`src/rtl/uart_cmd_rx_if.sv`:
```
// Command handshake between the UART command receiver (master) and its consumer (slave).
interface uart_cmd_rx_if;
    logic [15:0] cmd;
    logic        cmd_rdy;
    logic        frm_err;
    logic        clr_cmd_rdy;

    modport master (output cmd, output cmd_rdy, output frm_err, input clr_cmd_rdy);
    modport slave  (input cmd, input cmd_rdy, input frm_err, output clr_cmd_rdy);
endinterface

```
`src/rtl/uart_cmd_rx.sv`:
```
// 8N1 UART receiver packing byte pairs (high byte first) into 16-bit commands.
// Optional inter-byte timeout enabled by defining CMD_BYTE_TIMEOUT_EN.
module uart_cmd_rx #(
    parameter int BAUD_DIV     = 2604,
    parameter int TIMEOUT_CLKS = 1_000_000
) (
    input  logic          clk,
    input  logic          rst_n,
    input  logic          RX,
    uart_cmd_rx_if.master bus
);

    localparam int CNT_W = $clog2(BAUD_DIV);

    typedef enum logic [2:0] {B_IDLE, B_START, B_DATA, B_STOP, B_BREAK} bit_state_t;
    typedef enum logic       {P_HI, P_LO} pair_state_t;

    generate
        if (BAUD_DIV < 8 || TIMEOUT_CLKS < 2) begin : g_param_check
            $error("uart_cmd_rx: BAUD_DIV must be >= 8 and TIMEOUT_CLKS >= 2");
        end
    endgenerate

    logic              r_rx_meta, r_rx_sync, r_rx_prev;
    logic              w_start_det;
    bit_state_t        r_bit_state, w_bit_nxt;
    logic [CNT_W-1:0]  r_baud_cnt, w_baud_nxt;
    logic [2:0]        r_bit_idx, w_idx_nxt;
    logic [7:0]        r_shift, w_shift_nxt;
    logic              w_baud_zero, w_byte_done, w_frm_err;
    pair_state_t       r_pair, w_pair_nxt;
    logic              w_hi_load, w_cmd_load, w_timeout;
    logic [7:0]        r_hi_byte;
    logic [15:0]       r_cmd;
    logic              r_cmd_rdy, r_frm_err;

    // Two-flop synchroniser plus one more stage for falling-edge detection; idle level is 1.
    always_ff @(posedge clk or negedge rst_n) begin
        if (!rst_n) begin
            r_rx_meta <= 1'b1;
            r_rx_sync <= 1'b1;
            r_rx_prev <= 1'b1;
        end else begin
            r_rx_meta <= RX;
            r_rx_sync <= r_rx_meta;
            r_rx_prev <= r_rx_sync;
        end
    end

    assign w_start_det = r_rx_prev & ~r_rx_sync;
    assign w_baud_zero = (r_baud_cnt == '0);

    always_ff @(posedge clk or negedge rst_n) begin
        if (!rst_n) r_bit_state <= B_IDLE;
        else        r_bit_state <= w_bit_nxt;
    end

    always_comb begin
        w_bit_nxt   = r_bit_state;
        w_baud_nxt  = w_baud_zero ? r_baud_cnt : r_baud_cnt - 1'b1;
        w_idx_nxt   = r_bit_idx;
        w_shift_nxt = r_shift;
        w_byte_done = 1'b0;
        w_frm_err   = 1'b0;
        case (r_bit_state)
            B_IDLE: begin
                if (w_start_det) begin
                    w_baud_nxt = CNT_W'(BAUD_DIV / 2);
                    w_bit_nxt  = B_START;
                end
            end
            B_START: begin
                if (w_baud_zero) begin
                    if (r_rx_sync) begin
                        w_bit_nxt = B_IDLE;
                    end else begin
                        w_baud_nxt = CNT_W'(BAUD_DIV - 1);
                        w_idx_nxt  = 3'd0;
                        w_bit_nxt  = B_DATA;
                    end
                end
            end
            B_DATA: begin
                if (w_baud_zero) begin
                    w_shift_nxt = {r_rx_sync, r_shift[7:1]};
                    w_baud_nxt  = CNT_W'(BAUD_DIV - 1);
                    if (r_bit_idx == 3'd7) w_bit_nxt = B_STOP;
                    else                   w_idx_nxt = r_bit_idx + 3'd1;
                end
            end
            B_STOP: begin
                if (w_baud_zero) begin
                    if (r_rx_sync) begin
                        w_byte_done = 1'b1;
                        w_bit_nxt   = B_IDLE;
                    end else begin
                        w_frm_err = 1'b1;
                        w_bit_nxt = B_BREAK;
                    end
                end
            end
            B_BREAK: begin
                // Line held low after a bad stop bit: re-arm only once it returns high.
                if (r_rx_sync) w_bit_nxt = B_IDLE;
            end
            default: w_bit_nxt = B_IDLE;
        endcase
    end

    always_ff @(posedge clk or negedge rst_n) begin
        if (!rst_n) begin
            r_baud_cnt <= '0;
            r_bit_idx  <= 3'd0;
            r_shift    <= 8'h00;
        end else begin
            r_baud_cnt <= w_baud_nxt;
            r_bit_idx  <= w_idx_nxt;
            r_shift    <= w_shift_nxt;
        end
    end

`ifdef CMD_BYTE_TIMEOUT_EN
    localparam int TO_W = $clog2(TIMEOUT_CLKS);
    logic [TO_W-1:0] r_to_cnt;
    logic            r_to_run;

    assign w_timeout = r_to_run && (r_to_cnt == TO_W'(TIMEOUT_CLKS - 1));

    always_ff @(posedge clk or negedge rst_n) begin
        if (!rst_n) begin
            r_to_run <= 1'b0;
            r_to_cnt <= '0;
        end else if (w_hi_load) begin
            r_to_run <= 1'b1;
            r_to_cnt <= '0;
        end else if (w_start_det || r_pair != P_LO || w_timeout) begin
            r_to_run <= 1'b0;
        end else if (r_to_run) begin
            r_to_cnt <= r_to_cnt + 1'b1;
        end
    end
`else
    assign w_timeout = 1'b0;
`endif

    always_ff @(posedge clk or negedge rst_n) begin
        if (!rst_n) r_pair <= P_HI;
        else        r_pair <= w_pair_nxt;
    end

    always_comb begin
        w_pair_nxt = r_pair;
        w_hi_load  = 1'b0;
        w_cmd_load = 1'b0;
        if (w_frm_err) begin
            w_pair_nxt = P_HI;
        end else if (w_byte_done) begin
            if (r_pair == P_HI) begin
                w_hi_load  = 1'b1;
                w_pair_nxt = P_LO;
            end else begin
                w_cmd_load = 1'b1;
                w_pair_nxt = P_HI;
            end
        end else if (w_timeout) begin
            w_pair_nxt = P_HI;
        end
    end

    // A new command always lands, even over an unconsumed one; set beats clear.
    always_ff @(posedge clk or negedge rst_n) begin
        if (!rst_n) begin
            r_hi_byte <= 8'h00;
            r_cmd     <= 16'h0000;
            r_cmd_rdy <= 1'b0;
            r_frm_err <= 1'b0;
        end else begin
            r_frm_err <= w_frm_err;
            if (w_hi_load)  r_hi_byte <= r_shift;
            if (w_cmd_load) r_cmd     <= {r_hi_byte, r_shift};
            if (w_cmd_load)            r_cmd_rdy <= 1'b1;
            else if (bus.clr_cmd_rdy)  r_cmd_rdy <= 1'b0;
        end
    end

    assign bus.cmd     = r_cmd;
    assign bus.cmd_rdy = r_cmd_rdy;
    assign bus.frm_err = r_frm_err;

endmodule

```
`src/flat_wrapper.sv`:
```
// flat-port wrapper written by rule: the top's interface ports become plain ports
module uart_cmd_rx_flat 
#(
    parameter int BAUD_DIV     = 2604,
    parameter int TIMEOUT_CLKS = 1_000_000
)
  (clk, rst_n, RX, bus_cmd, bus_cmd_rdy, bus_frm_err, bus_clr_cmd_rdy);
  uart_cmd_rx_if bus_i ();
  input  logic clk;
  input  logic rst_n;
  input  logic RX;
  output wire logic [$bits(bus_i.cmd)-1:0] bus_cmd;
  output wire logic [$bits(bus_i.cmd_rdy)-1:0] bus_cmd_rdy;
  output wire logic [$bits(bus_i.frm_err)-1:0] bus_frm_err;
  input wire logic [$bits(bus_i.clr_cmd_rdy)-1:0] bus_clr_cmd_rdy;
  assign bus_cmd = bus_i.cmd;
  assign bus_cmd_rdy = bus_i.cmd_rdy;
  assign bus_frm_err = bus_i.frm_err;
  assign bus_i.clr_cmd_rdy = bus_clr_cmd_rdy;
  uart_cmd_rx #(.BAUD_DIV(BAUD_DIV), .TIMEOUT_CLKS(TIMEOUT_CLKS)) u_core (.clk(clk), .rst_n(rst_n), .RX(RX), .bus(bus_i));
endmodule
```
`config.mk`:
```
export PLATFORM = ihp-sg13g2
export DESIGN_NAME = uart_cmd_rx_flat
export DESIGN_NICKNAME = d
export VERILOG_FILES = /design/src/rtl/uart_cmd_rx_if.sv /design/src/rtl/uart_cmd_rx.sv /design/src/flat_wrapper.sv
export SDC_FILE = /design/constraint.sdc
export NUM_CORES = 1
export LEC_CHECK = 0
export BUFFER_PORTS_ARGS = -buffer_cell sg13g2_buf_2
export CORE_ASPECT_RATIO = 0.6
export CORE_UTILIZATION = 52
export CTS_CLUSTER_DIAMETER = 200
export DETAILED_ROUTE_END_ITERATION = 12
export PLACE_DENSITY = 0.77
export SYNTH_ARGS = -nofsm -noshare
export SYNTH_HDL_FRONTEND = slang
export SYNTH_SLANG_ARGS = --single-unit
```
`constraint.sdc`:
```
create_clock -name clk -period 1.8 [get_ports clk]
set_clock_uncertainty 0.15 [all_clocks]
set_input_delay 0.18 -clock clk [delete_from_list [all_inputs] [get_ports clk]]
set_output_delay 0.18 -clock clk [all_outputs]
set_load 0.01 [all_outputs]
```
==> implementation parameters, run 1 <==
Parameter                              Value

Die
  Top-level port count    22
  Site row count    18
  Well-Tap Cells    0
  Overall die area    around 0.016 sq mm
  Floorplan Core Area    about 0.0080 sq mm
  Die outline height    about 110 microns
  Die width    153 microns
  Effective utilization at floorplan    54.1%

Finish
  Area growth from synthesis to final layout    10.1%
  Layout cell share with drive strength beyond 1    14.5%
  Layout Nets    240
  Antenna cells    0
  Most used cells in the layout excluding fill and tap cells    sg13g2_dfrbpq_1, sg13g2_mux2_1, sg13g2_buf_2, sg13g2_o21ai_1, sg13g2_buf_1
  Count of fill cells added during filler insertion    just under 400
  Leading cell type in the layout, fill and taps excluded    sg13g2_dfrbpq_1
  Number of cells in the finished layout apart from fillers    234

Synthesis
  Number of warnings reported in the yosys synthesis log    1
  Count of state elements after synthesis    56
  Net Count, Synth    193
  Syn Std Cell Area    0.00431 sq mm
  Proportion of synthesized chip area in sequential cells    63.6%
  Number of cells produced by synthesis    roughly 190
  Synth Area per Inst    approximately 23 sq um
  Commonest register cell after synthesis    sg13g2_dfrbpq_1
  Post-synth cell types    26

CTS
  Setup bufs post-CTS    0
  Root buffer cell    sg13g2_buf_4
  Post-cts sizing count    0
  Total number of H-tree levels    3
  Clk pin slew, worst setup/hold paths    approximately 0.050 ns
  Num Clock Sinks    56
  Clock latency reported for the late side of the worst-skew pair    0.24 ns
  Clock tree from TritonCTS    built
  Clock buffers created by TritonCTS    9
  CTS Buffer Depth    2

Global routing
  Overall fraction of global-route tracks in use    5.58%
  Total grt overflow    0
  Antenna violations before repair    0
  Number of global-route vias before repair    about 1600
  Pin count of the biggest net entering global routing    9
  First-pass GRT wire length    9880 microns

Drt
  First-pass iteration count of the detailed router    4
  Routed length on Metal3    3190 microns
  DRT antenna net count    0
  WL per Instance    25.9 microns
  Number of DRC violations after detailed routing    0
  Number of design-rule violations left by the first detailed-router iteration    ~120
  Vias after detailed routing    1485
  Top layer in use    Metal4
  Wire length after detailed routing    6060 microns
  Metal4 wire len    just under 40 microns
  Per-cell via count in the routed design    6.35
  Metal2 Wirelength    2830 microns

Place
  Worst Setup Slack post-DPL    0.152 ns
  Half-perimeter wire length after detailed placement    4640 microns
  Count of input and output buffers    21
  Placed insts    223
  Routability-driven placement congestion ratio    0.477

Timing
  Final setup slack of the worst path    between 0.15 and 0.2 ns
  Max-fanout violation count    0
  Final-report setup violation count    0
  Hold Fails Final Rpt    0
  Relative slew slack    84.8%
  Setup total negative slack    0 ns
  Actual transition at the worst max-transition pin    0.380 ns
  Minimum period implied by the final worst setup slack    around 1.6 ns
  Max-slew violation total from the final report    0
  Period utilisation layout    roughly 91%
  RSZ-0062 raised after global routing    false
  F_max    611 MHz

Setup path
  Worst R2R Setup Slack    ~0.16 ns
  End of the worst register-to-register path    u_core.bus.cmd[4]
  CP Max Fanout    8
  Cell chain of the critical path    nor3_1 > nand4_1 > nor4_2 > buf_1 > mux2_1
  Critical Path Sink    u_core.bus.cmd[4]
  Critical path's slowest cell    sg13g2_nand4_1
  R2R cell count    5
  Crit path from    u_core.r_baud_cnt[7]
  Worst Path Required    1.77 ns
  Category of the critical setup timing path    flop to flop
  Critical path launch point type    flop
  Start of the worst register-to-register path    u_core.r_baud_cnt[7]
  Setup crit end kind    flop
  Delay of the slowest cell on the worst path    0.25 ns
  Worst EP arrival    1.61 ns

Pwr
  Maximum resistive drop on vdd    between 0.005 and 0.006 V
  Leak    between 200 and 250 nW
  Areal power density over the cells    552 mW/mm^2

Flow run
  Max-cap check violation count    0

Status
  Run status    finished clean

Hold path
  Worst hold path class    input port to asynchronous set/reset pin
==> worst min-delay path by stage <==
stage	end	slack, ns
after floorplan	u_core.r_rx_sync	0.03
after global placement	u_core.r_rx_sync	0.04
after detailed placement	u_core.r_rx_sync	0.04
after CTS	u_core.bus.cmd[6]	0.03
after global routing	u_core.bus.cmd[3]	0.03
final	u_core.bus.cmd[6]	0.03
==> metal layers <==
| metal | vias to the layer above | global-route usage [%] |
|---|---|---|
| Metal5 | - | 0 |
| Metal4 | 0 | 0 |
| Metal3 | 8 | 10.2 |
| Metal2 | 664 | 12.4 |
| Metal1 | 813 | - |
==> cells in the mapped netlist (4+ instances only) <==
cell type        number  area share [%]
sg13g2_dfrbpq_1      56              64
sg13g2_mux2_1        32              13
sg13g2_o21ai_1       19             4.0
sg13g2_nand3_1       11             2.3
sg13g2_a21oi_1        8             1.7
sg13g2_inv_1          8             1.0
sg13g2_nand2_1        7             1.2
sg13g2_nand2b_1       6             1.3
sg13g2_buf_1          5            0.84
sg13g2_nor3_1         5             1.1
sg13g2_nor2b_1        4            0.84
==> through the flow <==
stage	area, sq um	hold WS (ns)	util [%]	power, mW
after floorplan	4310	0.0336	-	2.13
final	4750	0.0335	59.6	2.62
after global placement	4580	0.0383	57.5	2.20
after detailed placement	4580	0.0385	57.5	2.21
after global routing	4750	0.0257	59.6	2.72
after CTS	4750	0.0267	59.6	2.63
==> cells by family (layout without fill, tap and decap cells) <==
| kind of cell | Yosys count | in the layout | synth area share, % |
|---|---|---|---|
| flops | 56 | 56 | 63.6 |
| simple gates | 53 | 53 | 12.6 |
| mux | 32 | 32 | 13.5 |
| compound gates | 29 | 29 | 6.26 |
| buf+inv | 14 | 59 | 2.40 |
| xor+xnor | 5 | 5 | 1.68 |
==> critical path: cells and delay by family (launching register included) <==
kind	cells	cell delay (ns)
AND/OR/NAND/NOR	3	0.69
buffers and inverters	1	0.25
flip-flops	1	0.23
multiplexers	1	0.21
==> report_power, final <==
group          total [mW]  switching [mW]  internal [mW]
Combinational       0.250           0.130          0.120
Sequential           1.95          0.0865           1.86
Clock               0.428           0.243          0.184
==> state kept, by name (all words and copies together), names as in the netlist, 3 cells and up <==
signal              count
u_core.bus.cmd         16
u_core.r_baud_cnt      12
u_core.r_bit_idx        3
u_core.r_bit_state      3
u_core.r_hi_byte        8
u_core.r_shift          8
==> area by class of cell <==
class / count / area, sq um / share of cell area, %
flip-flops and latches: 56 / 2740 / 57.8
multi-input cells: 119 / 1470 / 30.9
repair buffers: 42 / 363 / 7.64
clock buffers: 9 / 131 / 2.75
inverters: 8 / 43.5 / 0.917
==> what timing repair did <==
item	CTS	global route
hold buffers	2	0
endpoints found under the hold margin	2	0
setup endpoints to repair	0	2
Note: power is estimated with default switching activity, not from simulation.
==> inputs of run 2 (changes only) <==
Settings changed: CORE_UTILIZATION 52 to 51, PLACE_DENSITY 0.77 to 0.76.
==> run 2 against run 1 <==
Utilization decreased by 0.30 points. Global-route usage rose by 0.29 points. Register-to-register slack is essentially flat. Largest cell class unchanged. Fmax up 0.41%. Via count up 2.2%. Highest routed layer unchanged. Critical path type unchanged. Critical endpoint is now u_core.bus.cmd[3]. Count of clock-buffer cells in the layout is the same. Sequential share of layout area is 0.18 points lower.
==> implementation parameters, run 2 (synthesis gave the netlist of run 1 again) <==
Parameter                              Value

Drt
  Wire length after detailed routing    6300 microns
  Number of design-rule violations left by the first detailed-router iteration    109
  DRT antenna net count    0
  Number of DRC violations after detailed routing    0
  WL per Instance    26.7 microns
  First-pass iteration count of the detailed router    4
  Vias after detailed routing    1518
  Per-cell via count in the routed design    6.43

Setup path
  Critical path launch point type    flop
  Setup crit end kind    flop
  Worst R2R Setup Slack    0.17 ns
  Worst Path Required    1.77 ns
  Start of the worst register-to-register path    u_core.r_baud_cnt[7]
  Critical path's slowest cell    sg13g2_buf_1
  End of the worst register-to-register path    u_core.bus.cmd[3]
  Delay of the slowest cell on the worst path    0.26 ns
  CP Max Fanout    8
  Worst EP arrival    approximately 1.6 ns
  Category of the critical setup timing path    flop to flop
  Cell chain of the critical path    nor3_1 > nand4_1 > buf_2 > nor4_2 > buf_1 > mux2_1
  Critical Path Sink    u_core.bus.cmd[3]
  R2R cell count    6
  Crit path from    u_core.r_baud_cnt[7]

Timing
  Minimum period implied by the final worst setup slack    1.63 ns
  Period utilisation layout    90.6%
  Final-report setup violation count    0
  Relative slew slack    a little over four fifths
  Max-fanout violation count    0
  RSZ-0062 raised after global routing    false
  Max-slew violation total from the final report    0
  Final setup slack of the worst path    0.169 ns
  Hold Fails Final Rpt    0
  Setup total negative slack    0 ns
  Actual transition at the worst max-transition pin    0.419 ns
  F_max    between 600 and 700 MHz

Die
  Well-Tap Cells    0
  Site row count    18
  Die width    roughly 150 microns
  Die outline height    ~110 microns
  Overall die area    around 0.016 sq mm
  Top-level port count    22
  Effective utilization at floorplan    53.7%
  Floorplan Core Area    0.00803 sq mm

Global routing
  First-pass GRT wire length    10600 microns
  Overall fraction of global-route tracks in use    5.86%
  Pin count of the biggest net entering global routing    9
  Total grt overflow    0
  Number of global-route vias before repair    1665
  Antenna violations before repair    0

Finish
  Number of cells in the finished layout apart from fillers    236
  Leading cell type in the layout, fill and taps excluded    sg13g2_dfrbpq_1
  Combined flip-flop and latch cell area    approximately 0.0027 sq mm
  Area growth from synthesis to final layout    10.4%
  Count of fill cells added during filler insertion    408
  Antenna cells    0
  Most used cells in the layout excluding fill and tap cells    sg13g2_dfrbpq_1, sg13g2_mux2_1, sg13g2_buf_2, sg13g2_buf_1, sg13g2_o21ai_1
  Multi-input gate area in the final layout    0.00147 sq mm
  Layout Nets    242
  Number of flip-flops under the largest register name    16
  Final standard cell utilization of the core    59.3%
  Layout cell share with drive strength beyond 1    ~14%

CTS
  Clock latency reported for the late side of the worst-skew pair    roughly 0.24 ns
  Clk pin slew, worst setup/hold paths    0.05 ns
  CTS Buffer Depth    2
  Root buffer cell    sg13g2_buf_4
  Num Clock Sinks    56
  Total number of H-tree levels    3
  Clock tree from TritonCTS    built
  Clock buffers created by TritonCTS    9

Pwr
  Maximum resistive drop on vdd    between 0.01 and 0.015 V
  Leak    229 nW
  Total power of the final layout    2.63 mW
  Areal power density over the cells    between 500 and 600 mW/mm^2

Flow run
  Max-cap check violation count    0

Hold path
  Worst hold path class    input port to asynchronous set/reset pin

Place
  Count of input and output buffers    21
  Routability-driven placement congestion ratio    0.469
  Half-perimeter wire length after detailed placement    4690 microns
  Worst Setup Slack post-DPL    0.114 ns
  Placed insts    223

Status
  Run status    finished clean
-- run 2: cell type report --
class	count	area share (%)
inverters	8	0.914
flip-flops and latches	56	57.6
multi-input cells	119	30.8
repair buffers	44	7.92
clock buffers	9	2.74
-- run 2: worst min-delay path by stage --
stage	from	endpoint	cells after the start
2_1_floorplan	u_core.r_rx_meta	u_core.r_rx_sync	0
3_3_place_gp	u_core.r_rx_meta	u_core.r_rx_sync	0
3_5_place_dp	u_core.r_rx_meta	u_core.r_rx_sync	0
4_1_cts	rst_n	u_core.r_shift[1]	1
5_1_grt	rst_n	u_core.r_shift[1]	1
6_report	rst_n	u_core.r_shift[1]	1
-- run 2: where the power goes --
part           internal, mW  switching (mW)  total, mW
logic                 0.120           0.134      0.254
registers              1.86          0.0887       1.95
clock network         0.184           0.247      0.431
-- run 2: what timing repair did --
item	4_1_cts	5_1_grt
setup buffers	0	2
resized for setup	0	0
endpoints found under the setup margin	0	15
hold buffers	2	0
endpoints found under the hold margin	2	0
-- run 2: critical path: cells and delay by family (launching register included) --
family | cells | cell delay [ns]
buffers and inverters | 2 | 0.38
multiplexers | 1 | 0.22
AND/OR/NAND/NOR | 3 | 0.54
flip-flops | 1 | 0.23
-- run 2: layer usage --
layer	GRT usage [%]	wire length, microns
Metal4	0	19
Metal5	0	0
Metal2	13.1	3020
Metal3	10.7	3250
-- run 2: metrics by stage --
step | hold slack [ns] | instance area, sq um
after floorplan | 0.0336 | 4310
after global placement | 0.0355 | 4580
after detailed placement | 0.0359 | 4580
after CTS | 0.0369 | 4750
after global routing | 0.0332 | 4760
final | 0.0331 | 4760
==> inputs of run 3 (changes only) <==
Settings changed: BUFFER_PORTS_ARGS -buffer_cell sg13g2_buf_2 to -buffer_cell sg13g2_buf_4.
==> run 3 against run 2 <==
Register-to-register slack is essentially flat. Global-route usage grew 0.43 points. Power grew 0.88%. Count of clock-buffer cells in the layout is the same. Highest routed layer unchanged.
==> implementation parameters, run 3 (synthesis gave the netlist of run 1 again) <==
Parameter                              Value

Place
  Count of input and output buffers    21
  Worst Setup Slack post-DPL    between 0.1 and 0.15 ns
  Routability-driven placement congestion ratio    roughly 0.47
  Half-perimeter wire length after detailed placement    about 5500 microns

Die
  Well-Tap Cells    0
  Top-level port count    22
  Effective utilization at floorplan    53.7%
  Die width    154 microns
  Site row count    18
  Overall die area    0.0163 sq mm
  Die outline height    106 microns
  Floorplan Core Area    approximately 0.008 sq mm

Finish
  Count of fill cells added during filler insertion    377
  Layout cell share with drive strength beyond 1    about 15%
  Most used cells in the layout excluding fill and tap cells    sg13g2_dfrbpq_1, sg13g2_mux2_1, sg13g2_buf_4, sg13g2_buf_1, sg13g2_o21ai_1
  Antenna cells    0
  Area growth from synthesis to final layout    13.8%
  Number of flip-flops under the largest register name    16
  Leading cell type in the layout, fill and taps excluded    sg13g2_dfrbpq_1
  Layout Nets    245

Timing
  Relative slew slack    ~82%
  Final setup slack of the worst path    0.178 ns
  Actual transition at the worst max-transition pin    0.460 ns
  Final-report setup violation count    0
  Minimum period implied by the final worst setup slack    1.62 ns
  Period utilisation layout    90.1%
  Hold Fails Final Rpt    0
  Max-slew violation total from the final report    0
  Setup total negative slack    0 ns
  Max-fanout violation count    0
  RSZ-0062 raised after global routing    false
  F_max    617 MHz

Global routing
  Busiest layer in global routing    Metal2
  Global-route track usage on Metal3    9.93%
  Metal4 usage in global routing    0.0883%
  Number of global-route vias before repair    approximately 1800
  Antenna violations before repair    0
  Overall fraction of global-route tracks in use    6.30%
  First-pass GRT wire length    11400 microns
  Metal2 GRT Util    16.1%
  Total grt overflow    0
  Pin count of the biggest net entering global routing    9

Pwr
  Total power of the final layout    2.66 mW
  Leak    228 nW
  Maximum resistive drop on vdd    roughly 0.0054 V
  Areal power density over the cells    541 mW/mm^2

Setup path
  Worst EP arrival    roughly 1.6 ns
  Cell family with most CP delay    simple AND/OR/NAND/NOR gates
  CP Max Fanout    8
  Cell chain of the critical path    nor3_2 > nand4_1 > nor4_2 > buf_2 > mux2_1
  Critical path launch point type    flop
  Critical path's slowest cell    sg13g2_nor4_2
  Delay of the slowest cell on the worst path    0.32 ns
  Worst Path Required    1.76 ns
  Setup crit end kind    flop
  Number of buffer and inverter instances along the worst setup path    1
  Category of the critical setup timing path    flop to flop

Hold path
  Worst hold path class    flop to flop

CTS
  Clk pin slew, worst setup/hold paths    approximately 0.050 ns
  Clock buffers created by TritonCTS    9
  Total number of H-tree levels    3
  Clock tree from TritonCTS    built
  Root buffer cell    sg13g2_buf_4
  Num Clock Sinks    56
  Setup bufs post-CTS    0
  Clock latency reported for the late side of the worst-skew pair    0.23 ns
  CTS Buffer Depth    2

Drt
  WL per Instance    29.1 microns
  Wire length after detailed routing    6960 microns
  DRT antenna net count    0
  Per-cell via count in the routed design    6.87
  First-pass iteration count of the detailed router    4
  Number of DRC violations after detailed routing    0
  Number of design-rule violations left by the first detailed-router iteration    79
  Vias after detailed routing    1641

Status
  Run status    finished clean

Flow run
  Max-cap check violation count    0
==> run 3: cell types whose count changed in the layout (fill, tap and decap cells not counted), sizes merged <==
cell	delta
buf	+3
==> run 3: through the flow <==
| step | instance area, sq um | hold slack, ns | std cells | utilization, % |
|---|---|---|---|---|
| after floorplan | 4310 | 0.0336 | 189 | - |
| after global placement | 4740 | 0.0357 | 228 | 59.0 |
| after detailed placement | 4740 | 0.0342 | 228 | 59.0 |
| after CTS | 4900 | 0.0474 | 239 | 61.0 |
| after global routing | 4910 | 0.0531 | 239 | 61.1 |
| final | 4910 | 0.0471 | 239 | 61.1 |
==> run 3: final cells by class <==
cell class | count | area [sq um] | share of cell area (%)
multi-input combinational | 119 | 1480 | 30.1
sequential | 56 | 2740 | 55.9
inverter | 8 | 43.5 | 0.887
clock buffer | 9 | 131 | 2.66
timing repair buffer | 47 | 515 | 10.5
==> run 3: metal layers <==
layer | vias to the layer above | wire length, microns
Metal1 | 829 | -
Metal2 | 764 | 3710
Metal3 | 48 | 3040
Metal4 | 0 | 206
Metal5 | - | 0
==> run 3: path summary, 6_finish.rpt <==
path	start	endpoint	slack, ns	depth (start not counted)
worst max-delay path	u_core.r_baud_cnt[7]	u_core.bus.cmd[9]	0.18	5
worst min-delay path	u_core.r_rx_meta	u_core.r_rx_sync	0.05	0
worst max register to register	u_core.r_baud_cnt[7]	u_core.bus.cmd[9]	0.18	5
worst min register to register	u_core.r_rx_meta	u_core.r_rx_sync	0.05	0
max in group asynchronous	rst_n	u_core.bus.cmd[9]	1.01	3
min in group asynchronous	rst_n	u_core.r_shift[7]	0.18	2
==> run 3: where the power goes <==
| part | total, mW | switching [mW] | internal (mW) |
|---|---|---|---|
| Sequential | 1.95 | 0.0944 | 1.86 |
| Combinational | 0.276 | 0.152 | 0.124 |
| Clock | 0.425 | 0.241 | 0.184 |
| Total | 2.66 | 0.487 | 2.17 |
==> run 3: repair_timing <==
action,CTS,global route
endpoints found under the hold margin,2,0
hold buffers,2,0
resized for setup,0,1
endpoints found under the setup margin,0,16
==> run 3: worst register-to-register path, stage delays in order, from the launching register on <==
cell and delay (ns):
sg13g2_dfrbpq_1 0.23, sg13g2_nor3_2 0.18, sg13g2_nand4_1 0.22, sg13g2_nor4_2 0.32, sg13g2_buf_2 0.23, sg13g2_mux2_1 0.19
